$ cat src/rtl/vec_mem_pkg.sv
// rtl/vec_mem_pkg.sv - shared constants, opcodes and FSM state encoding for the vector memory stage
package vec_mem_pkg;

  localparam int DEF_LANES  = 8;
  localparam int DEF_LANE_W = 24;
  localparam int DEF_ADDR_W = 21;

  localparam logic [2:0] OP_LOAD  = 3'b000;
  localparam logic [2:0] OP_STORE = 3'b001;

  typedef logic [1:0] state_t;

  localparam state_t ST_IDLE = 2'd0;
  localparam state_t ST_REQ  = 2'd1;
  localparam state_t ST_RSP  = 2'd2;

endpackage

$ cat src/rtl/vec_mem_out_reg.sv
// rtl/vec_mem_out_reg.sv - result holding register with valid/ready handshake
module vec_mem_out_reg #(
  parameter int DW = 192
) (
  input  logic          clk,
  input  logic          rst,
  input  logic          load_i,
  input  logic [DW-1:0] data_i,
  input  logic          is_load_i,
  input  logic          ready_i,
  output logic          valid_o,
  output logic [DW-1:0] data_o,
  output logic          is_load_o
);

  logic          valid_q, valid_d;
  logic [DW-1:0] data_q, data_d;
  logic          is_load_q, is_load_d;

  // A new result overrides the drain so a same-cycle handshake and reload keeps valid high.
  always_comb begin
    valid_d   = valid_q;
    data_d    = data_q;
    is_load_d = is_load_q;
    if (load_i) begin
      valid_d   = 1'b1;
      data_d    = data_i;
      is_load_d = is_load_i;
    end else if (valid_q && ready_i) begin
      valid_d = 1'b0;
    end
  end

  always_ff @(posedge clk or posedge rst) begin
    if (rst) begin
      valid_q   <= 1'b0;
      data_q    <= '0;
      is_load_q <= 1'b0;
    end else begin
      valid_q   <= valid_d;
      data_q    <= data_d;
      is_load_q <= is_load_d;
    end
  end

  assign valid_o   = valid_q;
  assign data_o    = data_q;
  assign is_load_o = is_load_q;

endmodule

$ cat src/rtl/vec_mem_stage.sv
// rtl/vec_mem_stage.sv - single-outstanding vector load/store stage
// VEC_MEM_STAGE_LANE_MASK_EN adds in_mask and drives per-lane store enables.
module vec_mem_stage
  import vec_mem_pkg::*;
#(
  parameter int LANES  = DEF_LANES,
  parameter int LANE_W = DEF_LANE_W,
  parameter int ADDR_W = DEF_ADDR_W
) (
  input  logic                    clk,
  input  logic                    rst,
  input  logic                    in_valid,
  output logic                    in_ready,
  input  logic [3:0]              in_mem,
  input  logic [ADDR_W-1:0]       in_addr,
  input  logic [LANES*LANE_W-1:0] in_data,
`ifdef VEC_MEM_STAGE_LANE_MASK_EN
  input  logic [LANES-1:0]        in_mask,
`endif
  output logic                    mem_req,
  output logic                    mem_we,
  output logic [ADDR_W-1:0]       mem_addr,
  output logic [LANES*LANE_W-1:0] mem_wdata,
  output logic [LANES-1:0]        mem_wmask,
  input  logic                    mem_gnt,
  input  logic                    mem_rvalid,
  input  logic [LANES*LANE_W-1:0] mem_rdata,
  output logic                    out_valid,
  output logic [LANES*LANE_W-1:0] out_data,
  output logic                    out_is_load,
  input  logic                    out_ready,
  output logic                    err_illegal
);

  localparam int DW = LANES * LANE_W;

  state_t            state_q, state_d;
  logic [ADDR_W-1:0] addr_q, addr_d;
  logic [DW-1:0]     wdata_q, wdata_d;
  logic              we_q, we_d;
  logic              err_q, err_d;
`ifdef VEC_MEM_STAGE_LANE_MASK_EN
  logic [LANES-1:0]  wmask_q, wmask_d;
`endif

  logic          accept;
  logic          is_load_op;
  logic          is_store_op;
  logic          is_illegal;
  logic          res_load;
  logic [DW-1:0] res_data;
  logic          res_is_load;

  assign is_load_op  = in_mem[3] && (in_mem[2:0] == OP_LOAD);
  assign is_store_op = in_mem[3] && (in_mem[2:0] == OP_STORE);
  assign is_illegal  = in_mem[3] && !is_load_op && !is_store_op;

  assign in_ready = (state_q == ST_IDLE) && (!out_valid || out_ready);
  assign accept   = in_valid && in_ready;

  always_comb begin
    state_d     = state_q;
    addr_d      = addr_q;
    wdata_d     = wdata_q;
    we_d        = we_q;
    err_d       = 1'b0;
    res_load    = 1'b0;
    res_data    = in_data;
    res_is_load = 1'b0;
`ifdef VEC_MEM_STAGE_LANE_MASK_EN
    wmask_d     = wmask_q;
`endif
    case (state_q)
      ST_IDLE: begin
        if (accept) begin
          if (is_load_op || is_store_op) begin
            state_d = ST_REQ;
            addr_d  = in_addr;
            wdata_d = in_data;
            we_d    = is_store_op;
`ifdef VEC_MEM_STAGE_LANE_MASK_EN
            wmask_d = is_store_op ? in_mask : '1;
`endif
          end else begin
            // Illegal opcodes fall through as pass-through results.
            res_load = 1'b1;
            res_data = in_data;
            err_d    = is_illegal;
          end
        end
      end
      ST_REQ: begin
        if (mem_gnt) begin
          if (we_q) begin
            res_load = 1'b1;
            res_data = wdata_q;
            state_d  = ST_IDLE;
          end else begin
            state_d = ST_RSP;
          end
        end
      end
      ST_RSP: begin
        if (mem_rvalid) begin
          res_load    = 1'b1;
          res_data    = mem_rdata;
          res_is_load = 1'b1;
          state_d     = ST_IDLE;
        end
      end
      default: state_d = ST_IDLE;
    endcase
  end

  always_ff @(posedge clk or posedge rst) begin
    if (rst) begin
      state_q <= ST_IDLE;
      addr_q  <= '0;
      wdata_q <= '0;
      we_q    <= 1'b0;
      err_q   <= 1'b0;
`ifdef VEC_MEM_STAGE_LANE_MASK_EN
      wmask_q <= '1;
`endif
    end else begin
      state_q <= state_d;
      addr_q  <= addr_d;
      wdata_q <= wdata_d;
      we_q    <= we_d;
      err_q   <= err_d;
`ifdef VEC_MEM_STAGE_LANE_MASK_EN
      wmask_q <= wmask_d;
`endif
    end
  end

  assign mem_req     = (state_q == ST_REQ);
  assign mem_we      = we_q;
  assign mem_addr    = addr_q;
  assign mem_wdata   = wdata_q;
  assign err_illegal = err_q;
`ifdef VEC_MEM_STAGE_LANE_MASK_EN
  assign mem_wmask   = wmask_q;
`else
  assign mem_wmask   = '1;
`endif

  vec_mem_out_reg #(
    .DW (DW)
  ) u_out_reg (
    .clk       (clk),
    .rst       (rst),
    .load_i    (res_load),
    .data_i    (res_data),
    .is_load_i (res_is_load),
    .ready_i   (out_ready),
    .valid_o   (out_valid),
    .data_o    (out_data),
    .is_load_o (out_is_load)
  );

endmodule
$ cat config.mk
export PLATFORM = ihp-sg13g2
export DESIGN_NAME = vec_mem_stage
export DESIGN_NICKNAME = d
export VERILOG_FILES = /design/src/rtl/vec_mem_pkg.sv /design/src/rtl/vec_mem_out_reg.sv /design/src/rtl/vec_mem_stage.sv
export SDC_FILE = /design/constraint.sdc
export NUM_CORES = 1
export LEC_CHECK = 0
export ABC_AREA = 1
export BUFFER_PORTS_ARGS = -buffer_cell sg13g2_buf_2
export CORE_MARGIN = 22
export CORE_UTILIZATION = 32
export CTS_BUF_LIST = sg13g2_buf_4
export DETAILED_ROUTE_END_ITERATION = 12
export PLACE_DENSITY = 0.53
export SETUP_SLACK_MARGIN = 0.2
export SLEW_MARGIN = 15
export SYNTH_ARGS = -nofsm -noshare
export SYNTH_HDL_FRONTEND = slang
export SYNTH_SLANG_ARGS = --single-unit
$ cat constraint.sdc
create_clock -name clk -period 18.25 [get_ports clk]
set_clock_uncertainty 0.1 [all_clocks]
set_input_delay 1.825 -clock clk [delete_from_list [all_inputs] [get_ports clk]]
set_output_delay 1.825 -clock clk [all_outputs]
set_load 0.01 [all_outputs]
==> results of run 1 <==
logic make-up after synthesis:
logic type	Yosys count	synth area share, %
other	1	0.0187
AO/OA/AOI/OAI	3	0.0746
buffers and inverters	173	9.78
AND/OR/NAND/NOR	1367	28.3
flip-flops	411	51.8
multiplexers	214	9.99
worst register-to-register path, stage delays in order (launching register included):
cell      delay [ns]
dfrbpq_1        0.22
nand2_1         0.19
nand2_2         0.07
nor2b_2         0.04
nand2b_1        0.12
buf_1           0.20
buf_1           0.24
buf_1           0.20
buf_1           0.25
buf_1           0.24
buf_1           0.18
buf_1           0.18
buf_1           0.19
buf_1           0.21
buf_1           0.26
mux2_1          0.22
per-layer routing:
metal / track usage [%] / vias to the layer above
Metal4: 0.327 / 8
Metal3: 17.6 / 446
Metal5: 0.0924 / -
Metal1: - / 9606
Metal2: 24.5 / 9389
layout make-up:
cell class                 instances  area [um2]
fill                            7824       74300
multi-input combinational       1584       14900
clock buffer                     113        1640
tie                                8        58.1
clock inverter                    49         319
sequential                       411       20100
inverter                          10        90.7
timing repair buffer            1115        9590
flip-flops by register name (all words and copies together) (netlist names):
name / flops
mem_wdata: 192
u_out_reg.data_o: 192
mem_addr: 21
state_q: 2
err_illegal: 1
mem_we: 1
u_out_reg.is_load_o: 1
u_out_reg.valid_o: 1
metrics by stage:
step                      instances  power, mW
final                          3290       2.78
after global routing           3290       2.89
after CTS                      3290       2.78
after detailed placement       3128       2.30
after global placement         3128       2.29
after floorplan                2176       1.99
cell usage in the layout, fill, tap and decap left out, drive strengths merged:
cell type and count:
buf 1228, inv 59, nor2b 2, mux2 214, nand2b 194, a22oi 1, nand3 385, dfrbpq 411
tiehi 8, o21ai 2, nor2 6, nand2 780
cell usage after synthesis (4+ instances only):
cell type / instances / area share, %
mux2_1: 214 / 10
buf_2: 39 / 0.91
nand3_1: 385 / 9.0
inv_1: 6 / 0.084
buf_8: 74 / 4.5
buf_16: 31 / 3.6
nor2_2: 4 / 0.11
nand2_1: 775 / 14
nand2_2: 5 / 0.14
buf_1: 10 / 0.19
buf_4: 9 / 0.34
dfrbpq_1: 411 / 52
nand2b_1: 194 / 4.5
final timing paths:
kind                                        from               endpoint  cells past startpoint
setup / recovery                       out_ready          mem_wdata[61]                     17
max in group asynchronous                    rst          mem_wdata[53]                     10
min in group asynchronous                    rst         mem_wdata[147]                      2
hold / removal             u_out_reg.data_o[177]  u_out_reg.data_o[177]                      2
hold reg to reg            u_out_reg.data_o[177]  u_out_reg.data_o[177]                      2
setup reg to reg               u_out_reg.valid_o          mem_wdata[61]                     15
power breakdown:
part / internal [mW] / switching (mW)
Combinational: 0.279 / 0.301
Clock: 0.238 / 0.255
Sequential: 1.56 / 0.144
==> metrics.csv, run 1 <==
stage,metric,value,unit
setup_path,element type at the critical path end,flip-flop,
cells_and_area,Final nets,3643,
cells_and_area,share of layout cells above drive strength 1,29.6,%
grt,antenna violations before repair,0,
run_status,failing checks,fanout limit,
die,die height,393,um
setup_path,most frequent CP cell,buf_1,
die,core area,121000,um2
setup_path,crit-path cells,buf_2 -> inv_1 -> nand2_1 -> nand2_2 -> nor2b_2 -> nand2b_1 -> buf_1 -> buf_1 -> buf_1 -> buf_1 -> buf_1 -> buf_1 -> buf_1 -> buf_1 -> buf_1 -> buf_1 -> mux2_1,
timing,Worst slew margin,85.5,%
cts,hold bufs inserted after CTS,0,
cts,Resized cells post-CTS,0,
die,# IOs,834,
setup_path,CP max stage cell,buf_1,
grt,GRT Total Usage,10.5,%
synthesis,Post-Synthesis Cells,2169,
timing,Fin. Hold Viols,0,
timing,Sum Neg Setup Slack,0,ns
detailed_routing,Post-DRT Antenna Nets,0,
timing,Final Slew Violations,0,
cts,TritonCTS Buffers,98,
timing,final worst slack,13.84,ns
detailed_routing,DR iter-0 viols,1133,
setup_path,Required @ worst endpoint,18.56,ns
cells_and_area,Syn-to-layout area delta,20.3,%
grt,total grt overflow,0,
detailed_routing,wire per inst,38.9,um
placed_design,placed cell area,44800,um2
timing,RSZ-0062 raised after global routing,false,
cells_and_area,"Core Util, Final",38.6,%
placed_design,routability cong.,0.653,
die,die area,154000,um2
timing,max-fanout violation count,1,
timing,Slew @ Worst Pin,0.364,ns
cts,H-tree Lvls,4,
placed_design,pre-CTS setup slack,13.26,ns
synthesis,register area share after synthesis,51.8,%
detailed_routing,Metal4 wire len,3570,um
cts,Max clock buf depth,3,
grt,pin count of the biggest net entering global routing,17,
setup_path,Worst setup SP type,input port,
timing,final hold slack,0.194,ns
setup_path,Crit Path Category,input port to flip-flop,
detailed_routing,wire length on Metal3,60200,um
die,# Taps,0,
timing,crit share post-route,24.2,%
pwr,Max VDD drop,1080,uV
setup_path,crit path DAT,4.72,ns
grt,first-pass GRT wire length,177000,um
cts,Root Driver,buf_4,
detailed_routing,WL final,128000,um
cts,post-CTS setup buffer count,0,
synthesis,Post-Syn Area,38900,um2
timing,f_max,0.227,GHz
setup_path,Buf/Inv on CP,12,
setup_path,Worst path max stage delay,0.26,ns
run_status,status,"finished, violations left",
run,total of max-cap violations,0,
synthesis,Ys Warns,1,
cts,TritonCTS clock tree,built,
die,Die Wd,393,um
detailed_routing,Highest Signal Layer,Metal5,
pwr,Power Density,59.4,nW/um2
cts,"CTS clk-pin slew, worst paths",0.05,ns
synthesis,Yosys cell types,21,
die,initial core utilization,32.1,%
setup_path,Critical Path Fanout Max,8,
placed_design,hpwl dp,107000,um
cts,CTS sink cnt,411,
placed_design,PortBufs,825,
cells_and_area,final instance area,46800,um2
detailed_routing,drt via density,5.91,
timing,final worst path period need,4.41,ns
synthesis,#FFs+latches synth,411,
detailed_routing,DRT Pass-1 Iters,5,
synthesis,Synth Flop Type,dfrbpq_1,
timing,final setup fails,0,
setup_path,cell family with the largest share of critical-path delay,buffers and inverters,
min_path,Worst Hold Class,flip-flop to flip-flop,
die,row cnt,92,
setup_path,r2r setup slk,15.02,ns
detailed_routing,Metal2 wire length,64000,um
pwr,static leakage,4880,nW
cells_and_area,antenna cells,0,
detailed_routing,drt drc,0,
grt,number of global-route vias before repair,20700,
cts,clock latency on the worst-skew pair,0.54,ns
detailed_routing,Vias,19400,
synthesis,Syn Area/Cell,17.9,um2
Note: power is estimated with default switching activity, not from simulation.
==> run 2, diff against run 1 <==
--- a/config.mk
+++ b/config.mk
@@ -5,13 +5,13 @@
 export SDC_FILE = /design/constraint.sdc
 export NUM_CORES = 1
 export LEC_CHECK = 0
-export ABC_AREA = 1
+export ABC_AREA = 0
 export BUFFER_PORTS_ARGS = -buffer_cell sg13g2_buf_2
 export CORE_MARGIN = 22
 export CORE_UTILIZATION = 32
 export CTS_BUF_LIST = sg13g2_buf_4
 export DETAILED_ROUTE_END_ITERATION = 12
-export PLACE_DENSITY = 0.53
+export PLACE_DENSITY = 0.55
 export SETUP_SLACK_MARGIN = 0.2
 export SLEW_MARGIN = 15
 export SYNTH_ARGS = -nofsm -noshare
==> constraint.sdc (replaced) <==
create_clock -name clk -period 4.51 [get_ports clk]
set_clock_uncertainty 0.1 [all_clocks]
set_input_delay 0.451 -clock clk [delete_from_list [all_inputs] [get_ports clk]]
set_output_delay 0.451 -clock clk [all_outputs]
set_load 0.01 [all_outputs]
==> metrics.csv, run 2 <==
stage,metric,value,unit,change
run_status,status,"finished, violations left",,unchanged
run_status,failing checks,fanout limit,,unchanged
pwr,Sw Pwr,2.86,mW,was 0.700 mW
die,die height,364,um,was 393 um
cells_and_area,area occupied by multi-input gates,10700,um2,was 14900 um2
setup_path,element type at the critical path end,flip-flop,,unchanged
synthesis,Yosys cell types,25,,was 21
cts,clock latency on the worst-skew pair,0.52,ns,was 0.54 ns
detailed_routing,drt drc,0,,unchanged
timing,max-fanout violation count,1,,unchanged
cells_and_area,"most common cell after layout, fill and taps aside",buf_2,,unchanged
die,# IOs,834,,unchanged
synthesis,Post-Synthesis Cells,1538,,was 2169
synthesis,Syn Area/Cell,21.3,um2,was 17.9 um2
synthesis,Synth Flop Type,dfrbpq_1,,unchanged
cts,Root Driver,buf_4,,unchanged
setup_path,Critical Path Fanout Max,8,,unchanged
cts,hold bufs inserted after CTS,284,,was 0
timing,final worst path period need,2.77,ns,
setup_path,Crit Path Category,input port to flip-flop,,unchanged
setup_path,capturing point of the worst reg2reg path,u_out_reg.data_o[118],,was mem_wdata[61]
setup_path,Worst R2R Start,state_q[1],,was u_out_reg.valid_o
detailed_routing,Vias,18100,,was 19400
detailed_routing,WL final,124000,um,was 128000 um
setup_path,Required @ worst endpoint,4.80,ns,was 18.56 ns
min_path,WHS Path Cells,3,,was 2
detailed_routing,DRT Pass-1 Iters,5,,unchanged
timing,f_max,0.362,GHz,
setup_path,crit path DAT,3.06,ns,was 4.72 ns
min_path,Worst Hold Class,input port to flip-flop,,was flip-flop to flip-flop
pwr,Tot Pwr,11.5,mW,was 2.78 mW
cts,Resized cells post-CTS,0,,unchanged
min_path,WHS Endpoint,u_out_reg.data_o[32],,was u_out_reg.data_o[177]
synthesis,leading post-synthesis cells by cell area,"dfrbpq_1, mux2_1, nand2_1",,"was dfrbpq_1, nand2_1, mux2_1"
cts,Max clock buf depth,3,,unchanged
timing,crit share post-route,61.3,%,
setup_path,r2r setup slk,1.90,ns,was 15.02 ns
setup_path,Worst Reg-to-Reg Cells,11,,was 15
grt,GRT Total Usage,11.6,%,was 10.5%
run,total of max-cap violations,0,,unchanged
cts,CTS sink cnt,411,,unchanged
die,initial core utilization,32.3,%,was 32.1%
cts,H-tree Lvls,4,,unchanged
grt,first-pass GRT wire length,167000,um,was 177000 um
pwr,cell-internal power,8.59,mW,was 2.07 mW
detailed_routing,wire per inst,41.2,um,was 38.9 um
pwr,clock share of power,15.7,%,was 17.9%
min_path,Hold Path Origin,mem_rdata[32],,was u_out_reg.data_o[177]
cts,"CTS clk-pin slew, worst paths",0.05,ns,about the same
timing,Final Slew Violations,0,,unchanged
cells_and_area,share of layout cells above drive strength 1,31.5,%,was 29.6%
timing,RSZ-0062 raised after global routing,false,,unchanged
die,Die Wd,364,um,was 393 um
grt,total grt overflow,0,,unchanged
cells_and_area,"commonest non-fill, non-tap cells in the layout","buf_2, dfrbpq_1, dlygate4sd3_1",,"was buf_2, nand2_1, dfrbpq_1"
synthesis,#FFs+latches synth,411,,unchanged
detailed_routing,drt via density,6.01,,was 5.91
timing,Fin. Hold Viols,0,,unchanged
grt,number of global-route vias before repair,18800,,was 20700
placed_design,PortBufs,825,,unchanged
cells_and_area,fill count,5773,,was 7824
synthesis,top-area cell type share of the netlist area,61.5,%,was 51.8%
synthesis,synth cell count leaders,"dfrbpq_1, nand2_1, mux2_1",,"was nand2_1, dfrbpq_1, nand3_1"
synthesis,most frequent cell after synthesis,dfrbpq_1,,was nand2_1
pwr,switching share of power,25.0,%,was 25.2%
pwr,Power Density,238,nW/um2,was 59.4 nW/um2
synthesis,cell taking the most area after synthesis,dfrbpq_1,,unchanged
grt,antenna violations before repair,0,,unchanged
cts,TritonCTS clock tree,built,,unchanged
cells_and_area,antenna cells,0,,unchanged
timing,Slew @ Worst Pin,0.730,ns,was 0.364 ns
synthesis,Ys Warns,1,,unchanged
cells_and_area,Syn-to-layout area delta,47.0,%,was 20.3%
cts,TritonCTS Buffers,94,,was 98
placed_design,routability cong.,0.707,,was 0.653
timing,Sum Neg Setup Slack,0,ns,unchanged
setup_path,Worst setup SP type,input port,,unchanged
die,core area,102000,um2,was 121000 um2
pwr,combinational fraction of design power,23.6,%,was 20.9%
detailed_routing,DR iter-0 viols,1040,,was 1133
cts,post-CTS setup buffer count,0,,unchanged
timing,final setup fails,0,,unchanged
pwr,Max VDD drop,2340,uV,was 1080 uV
grt,pin count of the biggest net entering global routing,17,,unchanged
placed_design,hpwl dp,98600,um,was 107000 um
timing,Worst slew margin,70.9,%,was 85.5%
cells_and_area,register area,20100,um2,unchanged
die,# Taps,0,,unchanged
pwr,Reg power frac,60.7,%,was 61.2%
die,row cnt,84,,was 92
cells_and_area,Final nets,3381,,was 3643
detailed_routing,Post-DRT Antenna Nets,0,,unchanged
pwr,static leakage,3720,nW,was 4880 nW
synthesis,register area share after synthesis,61.5,%,was 51.8%
synthesis,Post-Syn Area,32800,um2,was 38900 um2
die,die area,132000,um2,was 154000 um2
==> run 2: cells by family (layout without fill, tap and decap cells) <==
group | count (synthesis) | count (layout) | share of synthesized area, %
other | 1 | 8 | 0.0222
flip-flops | 411 | 411 | 61.5
AO/OA/AOI/OAI | 195 | 195 | 6.47
buffers and inverters | 123 | 1583 | 5.79
multiplexers | 214 | 214 | 11.9
AND/OR/NAND/NOR | 594 | 594 | 14.4
==> run 2: how the worst max path moves through the flow <==
| stage | start | to | cells after the start |
|---|---|---|---|
| finish | mem_gnt | u_out_reg.data_o[118] | 13 |
| global route | mem_gnt | u_out_reg.data_o[118] | 13 |
| CTS | mem_gnt | u_out_reg.data_o[121] | 13 |
| detailed placement | in_valid | mem_wdata[113] | 10 |
| global placement | in_valid | mem_wdata[107] | 10 |
| floorplan | rst | err_illegal | 1 |
==> run 2: power groups by stage <==
stage	combinational, mW	clock, mW	sequential (mW)
floorplan	0.782	0	7.05
global placement	2.34	0	6.98
detailed placement	2.36	0	6.97
CTS	2.61	1.81	6.93
global route	2.89	1.97	7.03
finish	2.70	1.80	6.95
==> run 2: routing by layer <==
metal	wire [um]	track usage [%]
Metal2	56700	24.8
Metal3	62700	21.3
Metal4	4260	0.455
Metal5	119	0
==> run 2: layout make-up <==
class / instances / area share (%)
tie: 8 / 0.121
clock inverter: 38 / 0.516
timing repair buffer: 1445 / 32.3
multi-input combinational: 1003 / 22.3
inverter: 3 / 0.0377
sequential: 411 / 41.8
clock buffer: 97 / 2.92
==> run 2: worst max-delay path, stage by stage <==
cell and delay, ns:
dlygate4sd3_1 0.37, buf_2 0.09, nand3b_1 0.11, nor2_1 0.17, buf_1 0.19, buf_1 0.20
buf_1 0.25, buf_1 0.23, buf_1 0.24, buf_1 0.22, a22oi_1 0.10, nand3_1 0.05
dlygate4sd3_1 0.36
==> run 2: metrics by stage <==
stage / utilization (%) / instances / worst slack (ns) / hold slack (ns) / instance area (um2)
after floorplan: - / 1545 / 0.269 / 0.212 / 32800
after global placement: 39.5 / 2480 / 2.00 / 0.205 / 40100
after detailed placement: 39.5 / 2480 / 1.93 / 0.206 / 40100
after CTS: 45.7 / 2899 / 1.84 / 0.0000797 / 46400
after global routing: 47.4 / 3005 / 1.63 / 0.000418 / 48200
final: 47.4 / 3005 / 1.74 / 0.0708 / 48200
==> run 3, diff against run 2 <==
--- a/config.mk
+++ b/config.mk
@@ -5,7 +5,7 @@
 export SDC_FILE = /design/constraint.sdc
 export NUM_CORES = 1
 export LEC_CHECK = 0
-export ABC_AREA = 0
+export ABC_AREA = 1
 export BUFFER_PORTS_ARGS = -buffer_cell sg13g2_buf_2
 export CORE_MARGIN = 22
 export CORE_UTILIZATION = 32
==> constraint.sdc (replaced) <==
create_clock -name clk -period 2.25 [get_ports clk]
set_clock_uncertainty 0.1 [all_clocks]
set_input_delay 0.225 -clock clk [delete_from_list [all_inputs] [get_ports clk]]
set_output_delay 0.225 -clock clk [all_outputs]
set_load 0.01 [all_outputs]
==> metrics.csv, run 3 (same netlist as run 1, synthesis figures left out) <==
stage,metric,value,unit,change
run_status,status,"finished, violations left",,unchanged
run_status,failing checks,fanout limit,,unchanged
placed_design,hpwl dp,106000,um,was 98600 um
die,initial core utilization,32.1,%,was 32.3%
placed_design,Placed Cells,3167,,was 2480
timing,max-fanout violation count,1,,unchanged
detailed_routing,Metal2 wire length,65400,um,was 56700 um
die,die height,393,um,was 364 um
grt,total grt overflow,0,,unchanged
grt,first-pass GRT wire length,187000,um,was 167000 um
timing,Fin. Hold Viols,0,,unchanged
detailed_routing,drt via density,5.66,,was 6.01
timing,final setup fails,0,,unchanged
timing,final worst slack,0.449,ns,was 1.74 ns
cells_and_area,Final Non-Filler Cells,3718,,was 3005
setup_path,Worst setup SP type,flip-flop,,was input port
cts,TritonCTS Buffers,95,,was 94
cts,"CTS clk-pin slew, worst paths",0.05,ns,about the same
timing,Worst slew margin,88.6,%,was 70.9%
setup_path,element type at the critical path end,flip-flop,,unchanged
detailed_routing,wire per inst,36.1,um,was 41.2 um
run,total of max-cap violations,0,,unchanged
timing,Slew @ Worst Pin,0.286,ns,was 0.730 ns
cells_and_area,Syn-to-layout area delta,38.0,%,was 47.0%
cts,clock latency on the worst-skew pair,0.52,ns,about the same
placed_design,routability cong.,0.650,,was 0.707
die,row cnt,92,,was 84
cells_and_area,fill count,7250,,was 5773
timing,Sum Neg Setup Slack,0,ns,unchanged
detailed_routing,Vias,21000,,was 18100
cts,post-CTS setup buffer count,0,,unchanged
timing,f_max,0.555,GHz,
grt,antenna violations before repair,1,,was 0
cells_and_area,"commonest non-fill, non-tap cells in the layout","buf_2, nand2_1, dlygate4sd3_1",,"was buf_2, dfrbpq_1, dlygate4sd3_1"
cells_and_area,Final nets,4091,,was 3381
die,die area,154000,um2,was 132000 um2
setup_path,r2r setup slk,0.45,ns,was 1.90 ns
die,# Taps,0,,unchanged
detailed_routing,drt drc,0,,unchanged
setup_path,Critical Path Start,state_q[0],,was mem_gnt
cells_and_area,"most common cell after layout, fill and taps aside",buf_2,,unchanged
cts,CTS sink cnt,411,,unchanged
cells_and_area,final instance area,53600,um2,was 48200 um2
detailed_routing,DRT Pass-1 Iters,5,,unchanged
timing,final hold slack,0.165,ns,was 0.0708 ns
detailed_routing,Post-DRT Antenna Nets,0,,unchanged
cts,H-tree Lvls,4,,unchanged
cts,Root Driver,buf_4,,unchanged
detailed_routing,WL final,134000,um,was 124000 um
die,Die Wd,393,um,was 364 um
setup_path,CP endpoint,u_out_reg.data_o[53],,was u_out_reg.data_o[118]
grt,number of global-route vias before repair,22200,,was 18800
die,# IOs,834,,unchanged
timing,RSZ-0062 raised after global routing,false,,unchanged
pwr,Max VDD drop,8460,uV,was 2340 uV
min_path,Worst Hold Class,input port to flip-flop,,unchanged
setup_path,Worst Reg-to-Reg Cells,10,,was 11
die,core area,121000,um2,was 102000 um2
grt,GRT Total Usage,11.0,%,was 11.6%
setup_path,Critical Path Fanout Max,8,,unchanged
setup_path,Required @ worst endpoint,2.54,ns,was 4.80 ns
cts,TritonCTS clock tree,built,,unchanged
pwr,static leakage,4610,nW,was 3720 nW
detailed_routing,Metal4 wire len,5090,um,was 4260 um
placed_design,pre-CTS setup slack,0.274,ns,was 1.93 ns
cts,Max clock buf depth,3,,unchanged
setup_path,Worst R2R Start,state_q[0],,was state_q[1]
grt,pin count of the biggest net entering global routing,17,,unchanged
setup_path,Crit Path Category,flip-flop to flip-flop,,was input port to flip-flop
pwr,Power Density,421,nW/um2,was 238 nW/um2
timing,Final Slew Violations,0,,unchanged
setup_path,crit path DAT,2.09,ns,was 3.06 ns
timing,final worst path period need,1.80,ns,
placed_design,PortBufs,825,,unchanged
cells_and_area,share of layout cells above drive strength 1,26.5,%,was 31.5%
timing,crit share post-route,80.0,%,
setup_path,capturing point of the worst reg2reg path,u_out_reg.data_o[53],,was u_out_reg.data_o[118]
detailed_routing,DR iter-0 viols,1363,,was 1040
detailed_routing,wire length on Metal3,63700,um,was 62700 um
placed_design,placed cell area,45200,um2,was 40100 um2
cells_and_area,antenna cells,0,,unchanged
## run 3: worst min path at each step
stage                               start               endpoint  depth (start not counted)
floorplan           u_out_reg.data_o[100]  u_out_reg.data_o[100]                          2
global placement     u_out_reg.data_o[78]   u_out_reg.data_o[78]                          2
detailed placement   u_out_reg.data_o[77]   u_out_reg.data_o[77]                          2
CTS                           in_addr[11]           mem_addr[11]                          3
global route                  in_addr[11]           mem_addr[11]                          3
finish                         in_addr[9]            mem_addr[9]                          3
## run 3: metrics by stage
step | total power [mW] | util (%)
finish | 22.6 | 44.3
global route | 23.5 | 44.3
CTS | 22.6 | 44.3
detailed placement | 18.6 | 37.4
global placement | 18.6 | 37.4
floorplan | 15.8 | -
## run 3: metal layers
metal	global-route usage [%]	part of all wire [%]	up-vias
Metal2	25.3	49	9988
Metal3	18.8	47	577
Metal1	-	-	10500
Metal5	0	0.080	-
Metal4	0.499	3.8	10
## run 3: cell type report
type | count | area (um2) | area share, %
clock buffer | 97 | 1410 | 2.63
timing repair buffer | 1566 | 16700 | 31.2
sequential | 411 | 20100 | 37.5
tie | 8 | 58.1 | 0.108
multi-input combinational | 1584 | 14900 | 27.8
clock inverter | 42 | 261 | 0.487
inverter | 10 | 103 | 0.193
## run 3: report_power, final
group          switching [mW]  internal, mW  total (mW)
Clock                    1.94          1.65        3.60
Combinational            2.60          2.68        5.29
Sequential               1.08          12.6        13.7
## run 3: what timing repair did
action | 4_1_cts | 5_1_grt
resized for setup | 0 | 3
endpoints found under the setup margin | 0 | 36
hold buffers | 412 | 0
hold endpoints to repair | 428 | 0
## run 3: worst max-delay path, stage by stage (launching register included)
cell	delay (ns)
dfrbpq_1	0.22
nand2_2	0.11
nor2_2	0.15
buf_2	0.21
buf_1	0.21
buf_1	0.21
buf_1	0.20
nand2_1	0.08
nand3_1	0.06
nand3_1	0.08
nand2_1	0.04
